This design was run with modified .lib files in place of the original ASAP7 PDK's. Gate delays, capacitances and power were changed (see the excerpt below), so these are not the results of the original ASAP7. The PDK's .lef, .gds and wire RC files are unchanged.

## src/rtl/sc_regshifter_seq_pkg.sv

```systemverilog
// Shared encodings for the sequenced multi-mode shift register:
// shift modes and controller states.
package sc_regshifter_seq_pkg;

   typedef enum logic [2:0] {
      MODE_LSL = 3'b000,
      MODE_LSR = 3'b001,
      MODE_ASR = 3'b010,
      MODE_ROL = 3'b011,
      MODE_ROR = 3'b100,
      MODE_SIL = 3'b101,
      MODE_SIR = 3'b110,
      MODE_RES = 3'b111
   } mode_t;

   typedef enum logic [1:0] {
      ST_IDLE  = 2'b00,
      ST_SHIFT = 2'b01,
      ST_DONE  = 2'b10
   } state_t;

   // Left-moving modes eject the MSB, right-moving modes the LSB.
   function automatic logic is_left(input mode_t m);
      return (m == MODE_LSL) || (m == MODE_ROL) || (m == MODE_SIL);
   endfunction

endpackage

```

## src/rtl/sc_regshifter_seq_shift1.sv

```systemverilog
// Single-position combinational shifter: computes the next register value
// and the ejected bit for one step in the selected mode.
module sc_shift1_unit
   import sc_regshifter_seq_pkg::*;
#(
   parameter int W = 8
) (
   input  logic [W-1:0] data,
   input  mode_t        mode,
   input  logic         serial_in,
   output logic [W-1:0] next_data,
   output logic         eject,
   output logic         eject_vld
);

   always_comb begin
      next_data = data;
      eject     = 1'b0;
      eject_vld = 1'b1;
      case (mode)
         MODE_LSL: next_data = {data[W-2:0], 1'b0};
         MODE_LSR: next_data = {1'b0, data[W-1:1]};
         MODE_ASR: next_data = {data[W-1], data[W-1:1]};
         MODE_ROL: next_data = {data[W-2:0], data[W-1]};
         MODE_ROR: next_data = {data[0], data[W-1:1]};
         MODE_SIL: next_data = {data[W-2:0], serial_in};
         MODE_SIR: next_data = {serial_in, data[W-1:1]};
         default: begin
            next_data = data;
            eject_vld = 1'b0;
         end
      endcase
      if (eject_vld)
         eject = is_left(mode) ? data[W-1] : data[0];
   end

endmodule

```

## src/rtl/sc_regshifter_seq.sv

```systemverilog
// Sequenced shift register: a start request shifts the register by the
// requested count, one bit position per clock, then pulses done.
module sc_regshifter_seq
   import sc_regshifter_seq_pkg::*;
#(
   parameter int RegSHIFTER_DATAWIDTH  = 8,
   parameter int RegSHIFTER_COUNTWIDTH = 4
) (
   input  logic                             SC_RegSHIFTERSEQ_CLOCK_50,
   input  logic                             SC_RegSHIFTERSEQ_RESET_InLow,
   input  logic                             SC_RegSHIFTERSEQ_clear_InLow,
   input  logic                             SC_RegSHIFTERSEQ_load_InLow,
   input  logic                             SC_RegSHIFTERSEQ_start_In,
   input  logic [2:0]                       SC_RegSHIFTERSEQ_mode_In,
   input  logic [RegSHIFTER_COUNTWIDTH-1:0] SC_RegSHIFTERSEQ_count_In,
   input  logic                             SC_RegSHIFTERSEQ_serial_In,
   input  logic [RegSHIFTER_DATAWIDTH-1:0]  SC_RegSHIFTERSEQ_data_InBUS,
   output logic [RegSHIFTER_DATAWIDTH-1:0]  SC_RegSHIFTERSEQ_data_OutBUS,
   output logic                             SC_RegSHIFTERSEQ_serial_Out,
   output logic                             SC_RegSHIFTERSEQ_busy_Out,
   output logic                             SC_RegSHIFTERSEQ_done_Out
);

   localparam int W  = RegSHIFTER_DATAWIDTH;
   localparam int CW = RegSHIFTER_COUNTWIDTH;

   state_t          state;
   mode_t           mode_q;
   logic [CW-1:0]   remaining;
   logic [W-1:0]    shreg;
   logic            sout;
   logic            busy;
   logic            done;

   logic [W-1:0]    step_data;
   logic            step_eject;
   logic            step_eject_vld;

   sc_shift1_unit #(.W(W)) u_shift1 (
      .data      (shreg),
      .mode      (mode_q),
      .serial_in (SC_RegSHIFTERSEQ_serial_In),
      .next_data (step_data),
      .eject     (step_eject),
      .eject_vld (step_eject_vld)
   );

   always_ff @(posedge SC_RegSHIFTERSEQ_CLOCK_50 or negedge SC_RegSHIFTERSEQ_RESET_InLow) begin
      if (!SC_RegSHIFTERSEQ_RESET_InLow) begin
         state     <= ST_IDLE;
         mode_q    <= MODE_LSL;
         remaining <= '0;
         shreg     <= '0;
         sout      <= 1'b0;
         busy      <= 1'b0;
         done      <= 1'b0;
      end else begin
         case (state)
            ST_IDLE: begin
               done <= 1'b0;
               if (!SC_RegSHIFTERSEQ_clear_InLow) begin
                  shreg <= '0;
                  sout  <= 1'b0;
               end else if (!SC_RegSHIFTERSEQ_load_InLow) begin
                  shreg <= SC_RegSHIFTERSEQ_data_InBUS;
               end else if (SC_RegSHIFTERSEQ_start_In) begin
                  mode_q <= mode_t'(SC_RegSHIFTERSEQ_mode_In);
                  if (SC_RegSHIFTERSEQ_count_In == '0) begin
                     state <= ST_DONE;
                     done  <= 1'b1;
                  end else begin
                     remaining <= SC_RegSHIFTERSEQ_count_In;
                     state     <= ST_SHIFT;
                     busy      <= 1'b1;
                  end
               end
            end
            ST_SHIFT: begin
               if (!SC_RegSHIFTERSEQ_clear_InLow) begin
                  // Abort: the sequence ends silently, without a done pulse.
                  shreg <= '0;
                  sout  <= 1'b0;
                  busy  <= 1'b0;
                  state <= ST_IDLE;
               end else begin
                  shreg <= step_data;
                  if (step_eject_vld)
                     sout <= step_eject;
                  remaining <= remaining - CW'(1);
                  if (remaining == CW'(1)) begin
                     state <= ST_DONE;
                     busy  <= 1'b0;
                     done  <= 1'b1;
                  end
               end
            end
            ST_DONE: begin
               done  <= 1'b0;
               state <= ST_IDLE;
               if (!SC_RegSHIFTERSEQ_clear_InLow) begin
                  shreg <= '0;
                  sout  <= 1'b0;
               end
            end
            default: begin
               state <= ST_IDLE;
               busy  <= 1'b0;
               done  <= 1'b0;
            end
         endcase
      end
   end

   assign SC_RegSHIFTERSEQ_data_OutBUS = shreg;
   assign SC_RegSHIFTERSEQ_serial_Out  = sout;
   assign SC_RegSHIFTERSEQ_busy_Out    = busy;
   assign SC_RegSHIFTERSEQ_done_Out    = done;

endmodule

```

## config.mk

```make
export PLATFORM = asap7
export DESIGN_NAME = sc_regshifter_seq
export DESIGN_NICKNAME = d
export VERILOG_FILES = /design/src/rtl/sc_regshifter_seq_pkg.sv /design/src/rtl/sc_regshifter_seq_shift1.sv /design/src/rtl/sc_regshifter_seq.sv
export SDC_FILE = /design/constraint.sdc
export NUM_CORES = 1
export LEC_CHECK = 0
export BUFFER_PORTS_ARGS = -buffer_cell BUFx4_ASAP7_75t_R
export CAP_MARGIN = 20
export CORE_ASPECT_RATIO = 1.75
export CORE_MARGIN = 1.2
export CORE_UTILIZATION = 40
export CORNER = WC
export CTS_CLUSTER_DIAMETER = 40
export DETAILED_ROUTE_END_ITERATION = 8
export RECOVER_POWER = 50
export SLEW_MARGIN = 20
export SYNTH_ARGS = -nofsm -noshare
export SYNTH_HDL_FRONTEND = slang
export SYNTH_SLANG_ARGS = --single-unit
export TNS_END_PERCENT = 20
export WC_NLDM_LIB_FILES = /design/modified/asap7sc7p5t_AO_RVT_SS_nldm_211120.lib /design/modified/asap7sc7p5t_INVBUF_RVT_SS_nldm_220122.lib /design/modified/asap7sc7p5t_OA_RVT_SS_nldm_211120.lib /design/modified/asap7sc7p5t_SIMPLE_RVT_SS_nldm_211120.lib /design/modified/asap7sc7p5t_SEQ_RVT_SS_nldm_220123.lib
```

## constraint.sdc

```tcl
# times in ps, capacitances in fF
create_clock -name SC_RegSHIFTERSEQ_CLOCK_50 -period 850 [get_ports SC_RegSHIFTERSEQ_CLOCK_50]
set_input_delay 212.5 -clock SC_RegSHIFTERSEQ_CLOCK_50 [delete_from_list [all_inputs] [get_ports SC_RegSHIFTERSEQ_CLOCK_50]]
set_output_delay 212.5 -clock SC_RegSHIFTERSEQ_CLOCK_50 [all_outputs]
set_load 0.5 [all_outputs]
```

## asap7_excerpts/config.mk

```make
# From asap7/config.mk (excerpt)
# A value set with ?= is a default, which the design's own settings replace.
export DONT_USE_CELLS          = *x1p*_ASAP7* *xp*_ASAP7*
export DONT_USE_CELLS          += SDF* ICG*
export IO_PLACER_H             ?= M4
export IO_PLACER_V             ?= M5
export MIN_ROUTING_LAYER       ?= M2
export MIN_CLK_ROUTING_LAYER   ?= M4
export MAX_ROUTING_LAYER       ?= M7
```

## asap7_excerpts/tech.lef

```lef
# From asap7/lef/asap7_tech_1x_201209.lef (excerpt)
LAYER M2
  TYPE ROUTING ;
  DIRECTION HORIZONTAL ;
  WIDTH 0.018 ;
  PITCH 0.045 0.036 ;
END M2
LAYER M3
  TYPE ROUTING ;
  DIRECTION VERTICAL ;
  PITCH 0.036 ;
  WIDTH 0.018 ;
END M3
LAYER M4
  TYPE ROUTING ;
  DIRECTION HORIZONTAL ;
  PITCH 0.048 ;
  WIDTH 0.024 ;
END M4
LAYER M5
  TYPE ROUTING ;
  DIRECTION VERTICAL ;
  PITCH 0.048 ;
  WIDTH 0.024 ;
END M5
LAYER M6
  TYPE ROUTING ;
  DIRECTION HORIZONTAL ;
  PITCH 0.064 ;
  WIDTH 0.032 ;
END M6
LAYER M7
  TYPE ROUTING ;
  DIRECTION VERTICAL ;
  PITCH 0.064 ;
  WIDTH 0.032 ;
  TYPE ROUTING ;
  DIRECTION VERTICAL ;
END M7
# From asap7/lef/asap7sc7p5t_28_R_1x_220121a.lef (excerpt)
SITE asap7sc7p5t
  CLASS CORE ;
  SIZE 0.054 BY 0.270 ;
END asap7sc7p5t
```

## asap7_excerpts/setRC.tcl

```tcl
# From asap7/setRC.tcl (excerpt)
# Resistance in kohm and capacitance in fF, per um of wire. Final timing uses extracted values instead.
set_layer_rc -layer M2 -resistance 4.62311E-02 -capacitance 1.84542E-01
set_layer_rc -layer M3 -resistance 3.63251E-02 -capacitance 1.53955E-01
set_layer_rc -layer M4 -resistance 2.03083E-02 -capacitance 1.89434E-01
set_layer_rc -layer M5 -resistance 1.93005E-02 -capacitance 1.71593E-01
set_layer_rc -layer M6 -resistance 1.18619E-02 -capacitance 1.76146E-01
set_layer_rc -layer M7 -resistance 1.25311E-02 -capacitance 1.47030E-01
set_wire_rc -signal -resistance 3.23151E-02 -capacitance 1.73323E-01
set_wire_rc -clock -resistance 5.13971E-02 -capacitance 1.44549E-01
```

## asap7_excerpts/modified/cells.lib

```liberty
/* modified .lib: these are not the original PDK's values */
/* Excerpt of the modified library that the flow read. Cells: for some kinds of gate, the type with
   the most total area after synthesis (run 1). Some cells of the worst setup path after layout (run
   1) are included. Some of that path's arcs have their delay table, with only the index points near
   the path's slews and loads. The other tables are samples, cut to their first index points. Units
   and nominal conditions, the same in each file, are given once. Other cells, attributes and tables
   are omitted. */
/* /design/modified/asap7sc7p5t_AO_RVT_SS_nldm_211120.lib (modified) */
library (asap7sc7p5t_AO_RVT_SS_nldm_211120) {
  delay_model : table_lookup;
  capacitive_load_unit (1,ff);
  leakage_power_unit : "1pW";
  time_unit : "1ps";
  voltage_unit : "1V";
  nom_voltage : 0.63;
  lu_table_template (delay_template_7x7_x1) {
    variable_1 : input_net_transition;
    variable_2 : total_output_net_capacitance;
  }
  power_lut_template (power_template_7x7_x1) {
    variable_1 : input_transition_time;
    variable_2 : total_output_net_capacitance;
  }
  cell (AO32x1_ASAP7_75t_R) {
    area : 0.11664;
    leakage_power () {
      value : 3782.28;
    }
    pin (Y) {
      direction : output;
      function : "(A1 * A2 * A3) + (B1 * B2)";
      max_capacitance : 46.08;
      timing () {
        related_pin : "A1";
        timing_sense : positive_unate;
        timing_type : combinational;
        cell_rise (delay_template_7x7_x1) {
          index_1 ("5, 10");
          index_2 ("0.72, 1.44");
          values ( \
            "53.8243, 63.6067", \
            "56.0886, 65.8962" \
          );
        }
      }
      internal_power () {
        related_pin : "B2";
        when : "(!A1 * !A2 * !A3 * B1)";
        rise_power (power_template_7x7_x1) {
          index_1 ("5, 10");
          index_2 ("0.72, 1.44");
          values ( \
            "0.0905559, 0.0933501", \
            "0.0890123, 0.0919229" \
          );
        }
      }
    }
    pin (A1) {
      direction : input;
      capacitance : 0.373582;
    }
    pin (A2) {
      direction : input;
      capacitance : 0.306283;
    }
    pin (A3) {
      direction : input;
      capacitance : 0.344923;
    }
    pin (B1) {
      direction : input;
      capacitance : 0.332314;
    }
    pin (B2) {
      direction : input;
      capacitance : 0.298475;
    }
  }
}
/* /design/modified/asap7sc7p5t_INVBUF_RVT_SS_nldm_220122.lib (modified) */
library (asap7sc7p5t_INVBUF_RVT_SS_nldm_211120) {
  lu_table_template (delay_template_7x7_x1) {
    variable_1 : input_net_transition;
    variable_2 : total_output_net_capacitance;
  }
  cell (BUFx4_ASAP7_75t_R) {
    area : 0.10206;
    pin (Y) {
      direction : output;
      function : "A";
      max_capacitance : 184.32;
      timing () {
        related_pin : "A";
        timing_sense : positive_unate;
        timing_type : combinational;
        cell_rise (delay_template_7x7_x1) {
          index_1 ("40, 80");
          index_2 ("2.88, 5.76, 11.52");
          values ( \
            "82.41, 92.9259, 111.137", \
            "105.86, 116.599, 134.825" \
          );
        }
      }
    }
    pin (A) {
      direction : input;
      capacitance : 0.419336;
    }
  }
  cell (BUFx6f_ASAP7_75t_R) {
    area : 0.1458;
    leakage_power () {
      value : 12107.5;
    }
    pin (Y) {
      direction : output;
      function : "A";
      max_capacitance : 184.32;
    }
    pin (A) {
      direction : input;
      capacitance : 0.917777;
    }
  }
  cell (INVx1_ASAP7_75t_R) {
    area : 0.04374;
    leakage_power () {
      value : 1378.96;
    }
    pin (Y) {
      direction : output;
      function : "!A";
      max_capacitance : 46.08;
      timing () {
        related_pin : "A";
        timing_sense : negative_unate;
        timing_type : combinational;
        cell_rise (delay_template_7x7_x1) {
          index_1 ("80, 160, 320");
          index_2 ("0.72, 1.44");
          values ( \
            "31.8086, 42.8418", \
            "41.6621, 56.9546", \
            "54.1705, 75.212" \
          );
        }
      }
    }
    pin (A) {
      direction : input;
      capacitance : 0.509314;
    }
  }
}
/* /design/modified/asap7sc7p5t_OA_RVT_SS_nldm_211120.lib (modified) */
library (asap7sc7p5t_OA_RVT_SS_nldm_211120) {
  lu_table_template (delay_template_7x7_x1) {
    variable_1 : input_net_transition;
    variable_2 : total_output_net_capacitance;
  }
  cell (OA21x2_ASAP7_75t_R) {
    area : 0.10206;
    leakage_power () {
      value : 4217.7;
    }
    pin (Y) {
      direction : output;
      function : "(A1 * B) + (A2 * B)";
      max_capacitance : 92.16;
      timing () {
        related_pin : "A1";
        timing_sense : positive_unate;
        timing_type : combinational;
        cell_rise (delay_template_7x7_x1) {
          index_1 ("5, 10, 20");
          index_2 ("1.44, 2.88");
          values ( \
            "35.0289, 41.7594", \
            "36.8049, 43.5448", \
            "40.8096, 47.5173" \
          );
        }
      }
    }
    pin (A1) {
      direction : input;
      capacitance : 0.400144;
    }
    pin (A2) {
      direction : input;
      capacitance : 0.423481;
    }
    pin (B) {
      direction : input;
      capacitance : 0.414654;
    }
  }
}
/* /design/modified/asap7sc7p5t_SIMPLE_RVT_SS_nldm_211120.lib (modified) */
library (asap7sc7p5t_SIMPLE_RVT_SS_nldm_211120) {
  lu_table_template (delay_template_7x7_x1) {
    variable_1 : input_net_transition;
    variable_2 : total_output_net_capacitance;
  }
  power_lut_template (power_template_7x7_x1) {
    variable_1 : input_transition_time;
    variable_2 : total_output_net_capacitance;
  }
  cell (AND3x1_ASAP7_75t_R) {
    area : 0.08748;
    leakage_power () {
      value : 1764.13;
    }
    pin (Y) {
      direction : output;
      function : "(A * B * C)";
      max_capacitance : 46.08;
      timing () {
        related_pin : "A";
        timing_sense : positive_unate;
        timing_type : combinational;
        cell_rise (delay_template_7x7_x1) {
          index_1 ("5, 10");
          index_2 ("0.72, 1.44, 2.88");
          values ( \
            "30.7448, 36.3378, 46.0407", \
            "31.9054, 37.4653, 47.196" \
          );
        }
      }
    }
    pin (A) {
      direction : input;
      capacitance : 0.526721;
    }
    pin (B) {
      direction : input;
      capacitance : 0.490688;
    }
    pin (C) {
      direction : input;
      capacitance : 0.489929;
    }
  }
  cell (NAND2x1_ASAP7_75t_R) {
    area : 0.08748;
    leakage_power () {
      value : 1958.21;
    }
    pin (Y) {
      direction : output;
      function : "(!A) + (!B)";
      max_capacitance : 46.08;
      timing () {
        related_pin : "A";
        timing_sense : negative_unate;
        timing_type : combinational;
        cell_rise (delay_template_7x7_x1) {
          index_1 ("5, 10");
          index_2 ("0.72, 1.44");
          values ( \
            "19.6251, 25.8479", \
            "21.7807, 28.057" \
          );
        }
      }
      internal_power () {
        related_pin : "B";
        rise_power (power_template_7x7_x1) {
          index_1 ("5, 10");
          index_2 ("0.72, 1.44, 2.88");
          values ( \
            "0.185801, 0.191612, 0.19584", \
            "0.17817, 0.185447, 0.190487" \
          );
        }
      }
    }
    pin (A) {
      direction : input;
      capacitance : 0.943397;
    }
    pin (B) {
      direction : input;
      capacitance : 0.942933;
    }
  }
  cell (NOR2x1_ASAP7_75t_R) {
    area : 0.08748;
    leakage_power () {
      value : 2448.08;
    }
    pin (Y) {
      direction : output;
      function : "(!A * !B)";
      max_capacitance : 46.08;
      timing () {
        related_pin : "A";
        timing_sense : negative_unate;
        timing_type : combinational;
        cell_rise (delay_template_7x7_x1) {
          index_1 ("5, 10, 20");
          index_2 ("0.72, 1.44, 2.88");
          values ( \
            "23.9849, 31.9831, 47.8048", \
            "26.7921, 34.8496, 50.7364", \
            "31.6518, 39.7695, 55.7529" \
          );
        }
      }
    }
    pin (A) {
      direction : input;
      capacitance : 0.808576;
    }
    pin (B) {
      direction : input;
      capacitance : 0.821862;
    }
  }
  cell (OR3x1_ASAP7_75t_R) {
    area : 0.08748;
    leakage_power () {
      value : 1646.38;
    }
    pin (Y) {
      direction : output;
      function : "(A) + (B) + (C)";
      max_capacitance : 46.08;
      timing () {
        related_pin : "A";
        timing_sense : positive_unate;
        timing_type : combinational;
        cell_rise (delay_template_7x7_x1) {
          index_1 ("5, 10");
          index_2 ("0.72, 1.44");
          values ( \
            "23.2935, 29.1945", \
            "25.4052, 31.3352" \
          );
        }
      }
    }
    pin (A) {
      direction : input;
      capacitance : 0.631556;
    }
    pin (B) {
      direction : input;
      capacitance : 0.587538;
    }
    pin (C) {
      direction : input;
      capacitance : 0.588138;
    }
  }
  cell (TIEHIx1_ASAP7_75t_R) {
    area : 0.04374;
    leakage_power () {
      value : 1.41065;
    }
    pin (H) {
      direction : output;
      function : "1";
    }
  }
  cell (XNOR2x2_ASAP7_75t_R) {
    area : 0.16038;
    leakage_power () {
      value : 5051.14;
    }
    pin (Y) {
      direction : output;
      function : "(A * B) + (!A * !B)";
      max_capacitance : 92.16;
      timing () {
        related_pin : "A";
        timing_sense : positive_unate;
        timing_type : combinational;
        when : "B";
        cell_rise (delay_template_7x7_x1) {
          index_1 ("5, 10");
          index_2 ("1.44, 2.88");
          values ( \
            "37.7043, 44.6626", \
            "39.2691, 46.2299" \
          );
        }
      }
    }
    pin (A) {
      direction : input;
      capacitance : 0.712731;
    }
    pin (B) {
      direction : input;
      capacitance : 0.678445;
    }
  }
}
/* /design/modified/asap7sc7p5t_SEQ_RVT_SS_nldm_220123.lib (modified) */
library (asap7sc7p5t_SEQ_RVT_SS_nldm_220123) {
  lu_table_template (delay_template_7x7) {
    variable_1 : input_net_transition;
    variable_2 : total_output_net_capacitance;
  }
  power_lut_template (passive_power_template_7x1) {
    variable_1 : input_transition_time;
  }
  cell (DFFASRHQNx1_ASAP7_75t_R) {
    area : 0.37908;
    leakage_power () {
      value : 5165.66;
    }
    pin (QN) {
      direction : output;
      function : "IQN";
      max_capacitance : 46.08;
      timing () {
        related_pin : "CLK";
        timing_sense : non_unate;
        timing_type : rising_edge;
        cell_fall (delay_template_7x7) {
          index_1 ("80, 160");
          index_2 ("1.44, 2.88, 5.76, 11.52");
          values ( \
            "155.065, 174.538, 202.694, 247.523", \
            "176.526, 195.992, 224.153, 269.009" \
          );
        }
      }
    }
    pin (CLK) {
      direction : input;
      capacitance : 0.355865;
      internal_power () {
        when : "(!D * !RESETN * !SETN * !QN)";
        rise_power (passive_power_template_7x1) {
          index_1 ("5, 10");
          values ( \
            "0.316279, 0.313937" \
          );
        }
      }
    }
    pin (D) {
      direction : input;
      capacitance : 0.432805;
    }
    pin (RESETN) {
      direction : input;
      capacitance : 0.5773;
    }
    pin (SETN) {
      direction : input;
      capacitance : 0.841656;
    }
    ff (IQN,IQNN) {
      clear : "!SETN";
      clocked_on : "CLK";
      next_state : "!D";
      preset : "!RESETN";
    }
  }
}
```

# results with the modified .lib
After elaboration in Yosys (flattened, before gate mapping)
Cells that the tools add are included.

word-level totals
  register bits = 20
  bits of input ports = 21
  output and inout bits = 11
  word-level logic and storage cells = 90

operators by class
  add/subtract/negate cells = 1
  eq/ne operators = 23
  muxes and demuxes = 39
  bitwise gates (word level) = 1
  reduce and logical (&&, ||, !) cells = 18

operator list
  operator                                          count
  case mux 8 bit (7 select lines)                   1
  two-way mux 8 bit                                 4
  case mux 8 bit (3 select lines)                   1
  two-way mux 4 bit                                 5
  two-way mux 1 bit                                 17
  != test 2 bit, second input constant              8
  two-way mux 2 bit                                 6
  != test 3 bit, second input constant              4
  AND reduction 4 bit                               3
  AND reduction 6 bit                               2
  == test 3 bit, second input constant              3
  != test 9 x 2 -> 1 bit, second input constant     1
  != test 8 x 2 -> 1 bit, second input constant     1
  case mux 4 bit (2 select lines)                   1
  OR reduction 7 bit                                1
  == test 3 x 2 -> 1 bit, second input constant     2
  AND reduction 5 bit                               1
  == test 4 x 1 -> 1 bit, second input constant     1
  logical NOT 4 bit                                 1
  case mux 1 bit (2 select lines)                   2
  case mux 2 bit (2 select lines)                   1
  nonzero test 2 bit                                2
  subtractor 4 x 1 -> 4 bit, second input constant  1
  == test 3 x 1 -> 1 bit, second input constant     1
  11 further kinds                                  12

Depth between registers and ports, before layout
Gate-level depths: netlist (run 1).

  word-level depth = 7
  mapped depth = 8
  gate-level depth less buffers = 5

Cells and area by module
From an unflattened synthesis (run 1), not the netlist that was laid out.

second synthesis, totals
  cell total of the unflattened synthesis = 235
  area, all modules = 27.090 µm²

by module, submodules not included
  module             times used  cells each  area each (µm²)  seq. area each (µm²)
  sc_regshifter_seq  1           147         18.925           7.582
  sc_shift1_unit     1           88          8.165            0.000

Worst setup path after synthesis (run 1)
No wires, ideal clock.

  path kind = input port to flip-flop
  from = in SC_RegSHIFTERSEQ_clear_InLow
  to = reg shreg[1] (netlist: SC_RegSHIFTERSEQ_data_OutBUS[1])
  library setup time = 46.8 ps
  data arrival time = 576.0 ps
  data required time = 803.2 ps
  slack = 227.1 ps
  cell stages on the path = 8
  buffers on the path = 3
  cell sequence = BUFx6f > INVx3 > AO22x2 > OAI21x1 > BUFx6f > NAND2x1 > OA21x2 > BUFx6f

on the way
  word-level cells in the longest chain between the ends = 2
  elaborated cells between the ends (all ways) = 7
  classes of those cells = eq/ne (3); mux (3); reduce/logical (1)

ends and longest elaborated chain
  what                                                                                     RTL line                 source
  start: declaration                                                                       sc_regshifter_seq.sv:11  input logic SC_RegSHIFTERSEQ_clear_InLow,
  != test 9 x 2 -> 1 bit (no line) (tied with other cells)                                 -
  AND reduction 4 bit (no line) / case mux 8 bit (3 select lines) (equally long branches)  -
  end signal: assignment                                                                   sc_regshifter_seq.sv:65  shreg <= SC_RegSHIFTERSEQ_data_InBUS;
  end signal: assignment                                                                   sc_regshifter_seq.sv:86  shreg <= step_data;
  end: declaration                                                                         sc_regshifter_seq.sv:30  logic [W-1:0] shreg;

Several ways; a longest one is shown, not always the timed one.
A chain may end at the register's enable or synchronous reset.

Worst setup path after layout (run 1)
  from = reg shreg[0] (netlist: SC_RegSHIFTERSEQ_data_OutBUS[0])
  to = out SC_RegSHIFTERSEQ_data_OutBUS[0]

RTL lines
  what              RTL line                 source
  end: declaration  sc_regshifter_seq.sv:18  output logic [RegSHIFTER_DATAWIDTH-1:0] SC_RegSHIFTERSEQ_data_OutBUS,

No word-level cell between the ends.

Use of the excerpt's cells after synthesis (run 1)
cells by type
  cell                           count  area of all instances (µm²)
  DFFASRHQNx1                    20     7.582
  NAND2x1                        25     2.187
  AO32x1                         9      1.050
  BUFx6f                         7      1.021
  OA21x2                         10     1.021
  INVx1                          19     0.831
  AND3x1                         7      0.612
  OR3x1                          5      0.437
  NOR2x1                         4      0.350
  XNOR2x2                        2      0.321
  TIEHIx1                        1      0.044
  types not in the excerpt (23)  68     7.319
  total                          177    22.774

Cell delays on the worst setup path of the routed design (run 1)
Extracted parasitics: loads include the wires, and delays are computed at the effective capacitance, not at the whole load.

start of the path
  path kind = flip-flop to output port
  clock arrival at the launching flip-flop = 117.2 ps

arcs
  cell         timing arc  edges         wire delay to the input (ps)  slew at the input (ps)  load (fF)  cell delay (ps)  arrival at the output (ps)
  DFFASRHQNx1  CLK to QN   rise to fall  0.0                           80.0                    4.73       192.3            309.5
  INVx1        A to Y      fall to rise  0.6                           111.8                   1.03       41.2             351.3
  BUFx4        A to Y      rise to rise  0.1                           50.9                    0.66       80.6             432.0

end of the path
  data arrival time = 432.0 ps
  data required time = 637.5 ps
  slack = 205.5 ps

# results with the modified .lib
==> results.yml, run 1 <==
status:
  status: "completed"
detailed_routing:
  m2_length_um: 149
  routed_wl_um: 442
  drt_first_pass_iters: 2
  wl_m4_um: 22
  via_per_inst: 5.72
  initialDrtViolationCount: 37
  drcViolationCount: 0
  vias: 1578
  wl_per_cell_um: 1.60
  ant_nets: 0
  wl_m3_um: 253
synth:
  synth-main-ff-cell: "DFFASRHQNx1"
  yosys_warnings: 1
  synth_area_per_cell_um2: 0.129
  synth_top_area_share: 0.333
  async_reset_ff_frac: 1.00
  synth-seq-cells: 20
  yosys-top-cells-area: "DFFASRHQNx1, NAND2x1, AO32x1, BUFx6f, OA21x2"
  synthDistinctLibCells: 34
  netlist_area_um2: 22.8
  synth.yosys.seq_area_share: 0.333
  synth_commonest_cells: "NAND2x1, DFFASRHQNx1, INVx1"
  synthMostInstantiatedCell: "NAND2x1"
  yosysTopAreaCell: "DFFASRHQNx1"
  syn_inst: 177
setup_path:
  critPathMaxFanout: 6
  worstSetupEndpointType: "output port"
  start_kind: "register"
  r2r_setup_slack_ps: 254
  critPathKind: "reg -> out"
  crit_required_ps: 638
  arrival_ps: 432
power:
  p_per_area_mw_per_mm2: 3960
  p_leak_nw: 422
  worst_ir_drop_vdd_uv: 1530
global_route:
  busiest_layer: "M3"
  grt_pass1_wl_um: 715
  use_m3: 0.126
  grt_pass1_vias: 1554
  m2_usage: 0.103
  gr-total-overflow: 0
  gr-usage-m4: 0.0113
  grt_usage: 0.0539
  grt_start_max_net_pins: 21
clock_tree:
  path_clk_slew_ps: 86
  clock-sinks: 20
  cts_buffers: 3
  clockBufferDepth: 2
  cts_resized: 0
  htree_num_levels: 1
  hold_buffers: 0
  clk_latency_ps: 120
  cts_setup_buffers: 0
  cts_tree: "done"
  root_buffer: "BUFx2"
floorplanning:
  coreArea_um2: 54.6
  fp.dieW_um: 8.10
  rows: 36
  die_y_um: 12.4
  die_area_um2: 100
  start_util: 0.417
  io_pins: 32
timing:
  maxSlewViolCount: 0
  max-slew-margin-rel: 0.302
  fin_skew_ps: 11.2
  clock.fmax_mhz: 1550
  hold_violations: 0
  tns_ps: 0
  post-route-min-period_ps: 645
  period_share: 0.758
  finalSetupViolCount: 0
  rsz0062_at_grt: "false"
  worst_pin_slew_ps: 223
min_path:
  min_path_type: "in -> async"
cells_and_area:
  syn2layout_area_growth_pct: 14.9
  antenna_cells: 0
  final_core_util: 0.479
  finish.net_count: 227
  fill_cells: 326
  drive_gt1_frac: 0.319
placed_design:
  port_buffers: 31
  gp_congestion: 0.507
  place_hpwl_um: 349
job:
  drv_cap: 0
worst max-delay path, stage by stage (launching register included):
cell         delay, ps
DFFASRHQNx1        192
INVx1               41
BUFx4               81
placed cells by master, fill, tap and decap left out, types with 3 or more instances in the layout:
cell type	n
OA211x2	5
AO22x1	3
BUFx4	30
NAND2x1	25
BUFx2	4
DFFASRHQNx1	20
OA21x2	10
AO32x1	9
OR3x1	5
OAI21x1	5
NOR2x1	4
TIEHIx1	20
AND4x1	3
AND3x1	7
AND2x2	4
INVx1	19
AO21x1	11
INVx3	3
cell families after synthesis:
family / synth area share
flops: 0.333
simple gates: 0.218
other cells: 0.00192
compound gates: 0.260
xor+xnor: 0.0211
buf+inv: 0.166
report_power, final:
part,internal [mW],switching [mW]
sequential,0.0403,0.00991
combinational,0.0266,0.0183
clock,0.00235,0.00571
stage by stage:
step                std cells  area [µm²]  setup slack (ps)  power, mW  hold slack, ps
finish                    276        26.2               205      0.104             108
global route              276        26.2               185      0.108             107
CTS                       276        26.4               198      0.104            91.5
detailed placement        273        26.1               184     0.0968             119
global placement          273        26.1               188     0.0962             123
floorplan                 196        23.6               227     0.0936             104
final cells by class:
class | instances | area, µm² | share of cell area
clock buffer | 3 | 0.219 | 0.00836
inverter | 22 | 1.05 | 0.0401
sequential | 20 | 7.58 | 0.290
timing repair buffer | 31 | 3.13 | 0.120
tap | 72 | 2.10 | 0.0803
tie | 20 | 0.875 | 0.0334
multi-input combinational | 108 | 11.2 | 0.428
routing by layer:
metal | share of wire | vias up
M6 | 0 | 0
M3 | 0.57 | 60
M4 | 0.050 | 16
M1 | - | 631
M2 | 0.34 | 871
M7 | 0 | -
M5 | 0.038 | 0
final timing paths:
check | depth (start not counted) | to | start
worst max-delay path | 2 | SC_RegSHIFTERSEQ_data_OutBUS[0] | SC_RegSHIFTERSEQ_data_OutBUS[0]
worst min-delay path | 1 | SC_RegSHIFTERSEQ_data_OutBUS[4] | SC_RegSHIFTERSEQ_RESET_InLow
worst max register to register | 5 | SC_RegSHIFTERSEQ_data_OutBUS[0] | state[1]
worst min register to register | 1 | SC_RegSHIFTERSEQ_serial_Out | SC_RegSHIFTERSEQ_serial_Out
max in group asynchronous | 1 | mode_q[2] | SC_RegSHIFTERSEQ_RESET_InLow
min in group SC_RegSHIFTERSEQ_CLOCK_50 | 1 | SC_RegSHIFTERSEQ_serial_Out | SC_RegSHIFTERSEQ_serial_Out
registers in the layout, summed over array words and instances, names as in the netlist:
signal and count:
SC_RegSHIFTERSEQ_data_OutBUS 8, remaining 4, mode_q 3, SC_RegSHIFTERSEQ_busy_Out 1
state 2, SC_RegSHIFTERSEQ_serial_Out 1, SC_RegSHIFTERSEQ_done_Out 1
(Power assumes the default switching activity.)
==> run 2, diff against run 1 <==
ABC_AREA = 1   (was not set)
clock period = 530 ps   (was 850 ps; I/O delays follow)
# results with the modified .lib
==> results.yml, run 2 <==
status:
  status: "completed"
clock_tree:
  cts_tree: "done"
  cts_buffers: 3
  clock-sinks: 20
  root_buffer: "BUFx2"
  path_clk_slew_ps: 86
  htree_num_levels: 1
  clk_latency_ps: 123
  clockBufferDepth: 2
placed_design:
  gp_congestion: 0.511
  dp.cells: 337
  place_hpwl_um: 426
  port_buffers: 31
synth:
  syn_inst: 208
  synth_commonest_cells: "OAI21x1, INVx1, NAND2x1"
  yosys_warnings: 1
  yosysTopAreaCell: "DFFASRHQNx1"
  async_reset_ff_frac: 1.00
  synth_top_area_share: 0.308
  synthDistinctLibCells: 25
  synth-main-ff-cell: "DFFASRHQNx1"
  yosys-top-cells-area: "DFFASRHQNx1, OAI21x1, NAND2x1, INVx1, AND2x2"
  synthMostInstantiatedCell: "OAI21x1"
  netlist_area_um2: 24.6
  synth.yosys.seq_area_share: 0.308
  synth_area_per_cell_um2: 0.118
  synth-seq-cells: 20
timing:
  max-slew-margin-rel: 0.327
  rsz0062_at_grt: "true"
  clock.fmax_mhz: 1930
  hold_violations: 0
  tns_ps: 0
  maxSlewViolCount: 0
  post-route-min-period_ps: 518
  finalSetupViolCount: 0
  period_share: 0.978
  worst_pin_slew_ps: 215
  fin_skew_ps: 9.37
setup_path:
  reg2regPathDepth: 7
  worstSetupEndpointType: "output port"
  cp-startpoint: "SC_RegSHIFTERSEQ_data_OutBUS[7]"
  cp_slowest_cell: "DFFASRHQNx1"
  crit_required_ps: 398
  path_cells: "INVx2 -> BUFx6f"
  start_kind: "register"
  r2r-start: "mode_q[0]"
  crit_buf_inv: 2
  cp_top_family: "flip-flops"
  critPathMaxFanout: 4
  r2r-end: "SC_RegSHIFTERSEQ_data_OutBUS[7]"
  r2r_setup_slack_ps: 22
  cp_num_cells: 2
  arrival_ps: 386
  critPathKind: "reg -> out"
  cpPeakStageDelay_ps: 161
global_route:
  gr-total-overflow: 0
  grt_start_max_net_pins: 21
  grt_pass1_wl_um: 822
  grt_usage: 0.0613
  grt_pass1_vias: 1795
detailed_routing:
  topRoutingLayerUsed: "M5"
  wl_m4_um: 28
  ant_nets: 0
  wl_per_cell_um: 1.42
  wl_m3_um: 298
  via_per_inst: 5.07
  drt_first_pass_iters: 2
  drcViolationCount: 0
  initialDrtViolationCount: 10
  vias: 1771
  m2_length_um: 151
  routed_wl_um: 494
cells_and_area:
  fill_cells: 375
  final_core_util: 0.556
  syn2layout_area_growth_pct: 31.7
  mostFrequentLayoutCells: "OAI21x1, INVx1, NAND2x1, BUFx4"
  finish.net_count: 297
  antenna_cells: 0
  largest_register_ffs: 8
  stdcell_count: 349
  final_common_cell: "OAI21x1"
  drive_gt1_frac: 0.367
power:
  p_per_area_mw_per_mm2: 4980
  p_leak_nw: 650
  worst_ir_drop_vdd_uv: 2950
floorplanning:
  fp.dieW_um: 8.33
  die_area_um2: 106
  rows: 37
  coreArea_um2: 58.3
  io_pins: 32
  start_util: 0.422
  die_y_um: 12.8
job:
  drv_cap: 0
min_path:
  min_path_type: "in -> async"
-- run 2: repair_timing --
action	CTS	global route
hold buffers	0	0
gates resized for setup	7	9
endpoints found under the setup margin	8	19
pin swaps	0	2
setup buffers	3	5
-- run 2: worst reg2reg max path, stage by stage (launching register included) --
cell and delay (ps):
DFFASRHQNx1 184, INVx5 33, AND3x4 46, INVx2 16, OAI21x1 59, BUFx3 83
OAI21x1 25, NAND2x2 30
-- run 2: logic make-up after synthesis --
logic type	share of synthesized area
compound gates	0.287
simple gates	0.239
other cells	0.00178
xor+xnor	0.0196
buf+inv	0.144
flops	0.308
-- run 2: stage by stage --
stage | hold WS, ps | power [mW] | setup WS [ps] | area [µm²]
6_report | 25.4 | 0.161 | 11.6 | 32.4
5_1_grt | 24.1 | 0.169 | -8.60 | 32.4
4_1_cts | 10.1 | 0.161 | 0.104 | 31.8
3_5_place_dp | 109 | 0.143 | 6.71 | 31.1
3_3_place_gp | 107 | 0.143 | 9.26 | 31.1
2_1_floorplan | 93.8 | 0.128 | 19.2 | 25.4
-- run 2: area by class of cell --
cell class	instances	area [µm²]	share of cell area
Multi-Input combinational cell	129	13.4	0.415
Sequential cell	20	7.58	0.234
Timing Repair Buffer	52	5.38	0.166
Inverter	50	2.57	0.0792
Tap cell	74	2.16	0.0666
Tie cell	20	0.875	0.0270
Clock buffer	4	0.394	0.0122
-- run 2: metal layers --
layer / GRT usage / vias to the layer above
M7: 0 / -
M6: 0 / 0
M5: 0.0191 / 0
M4: 0.0153 / 14
M3: 0.152 / 56
M2: 0.105 / 939
M1: - / 762
-- run 2: report_power, final --
part / internal (mW) / leakage (nW) / switching [mW] / total [mW]
logic: 0.0433 / 582 / 0.0382 / 0.0820
clock network: 0.00792 / 13.1 / 0.00973 / 0.0177
registers: 0.0554 / 55.3 / 0.00628 / 0.0617
total: 0.107 / 650 / 0.0542 / 0.161
-- run 2: worst max path at each step --
| stage | slack [ps] | to |
|---|---|---|
| after global placement | 9 | SC_RegSHIFTERSEQ_data_OutBUS[6] |
| after floorplan | 19 | SC_RegSHIFTERSEQ_data_OutBUS[1] |
| after detailed placement | 7 | SC_RegSHIFTERSEQ_data_OutBUS[6] |
| after global routing | -9 | SC_RegSHIFTERSEQ_data_OutBUS[7] |
| final | 12 | SC_RegSHIFTERSEQ_data_OutBUS[7] |
| after CTS | 0.1 | SC_RegSHIFTERSEQ_data_OutBUS[4] |
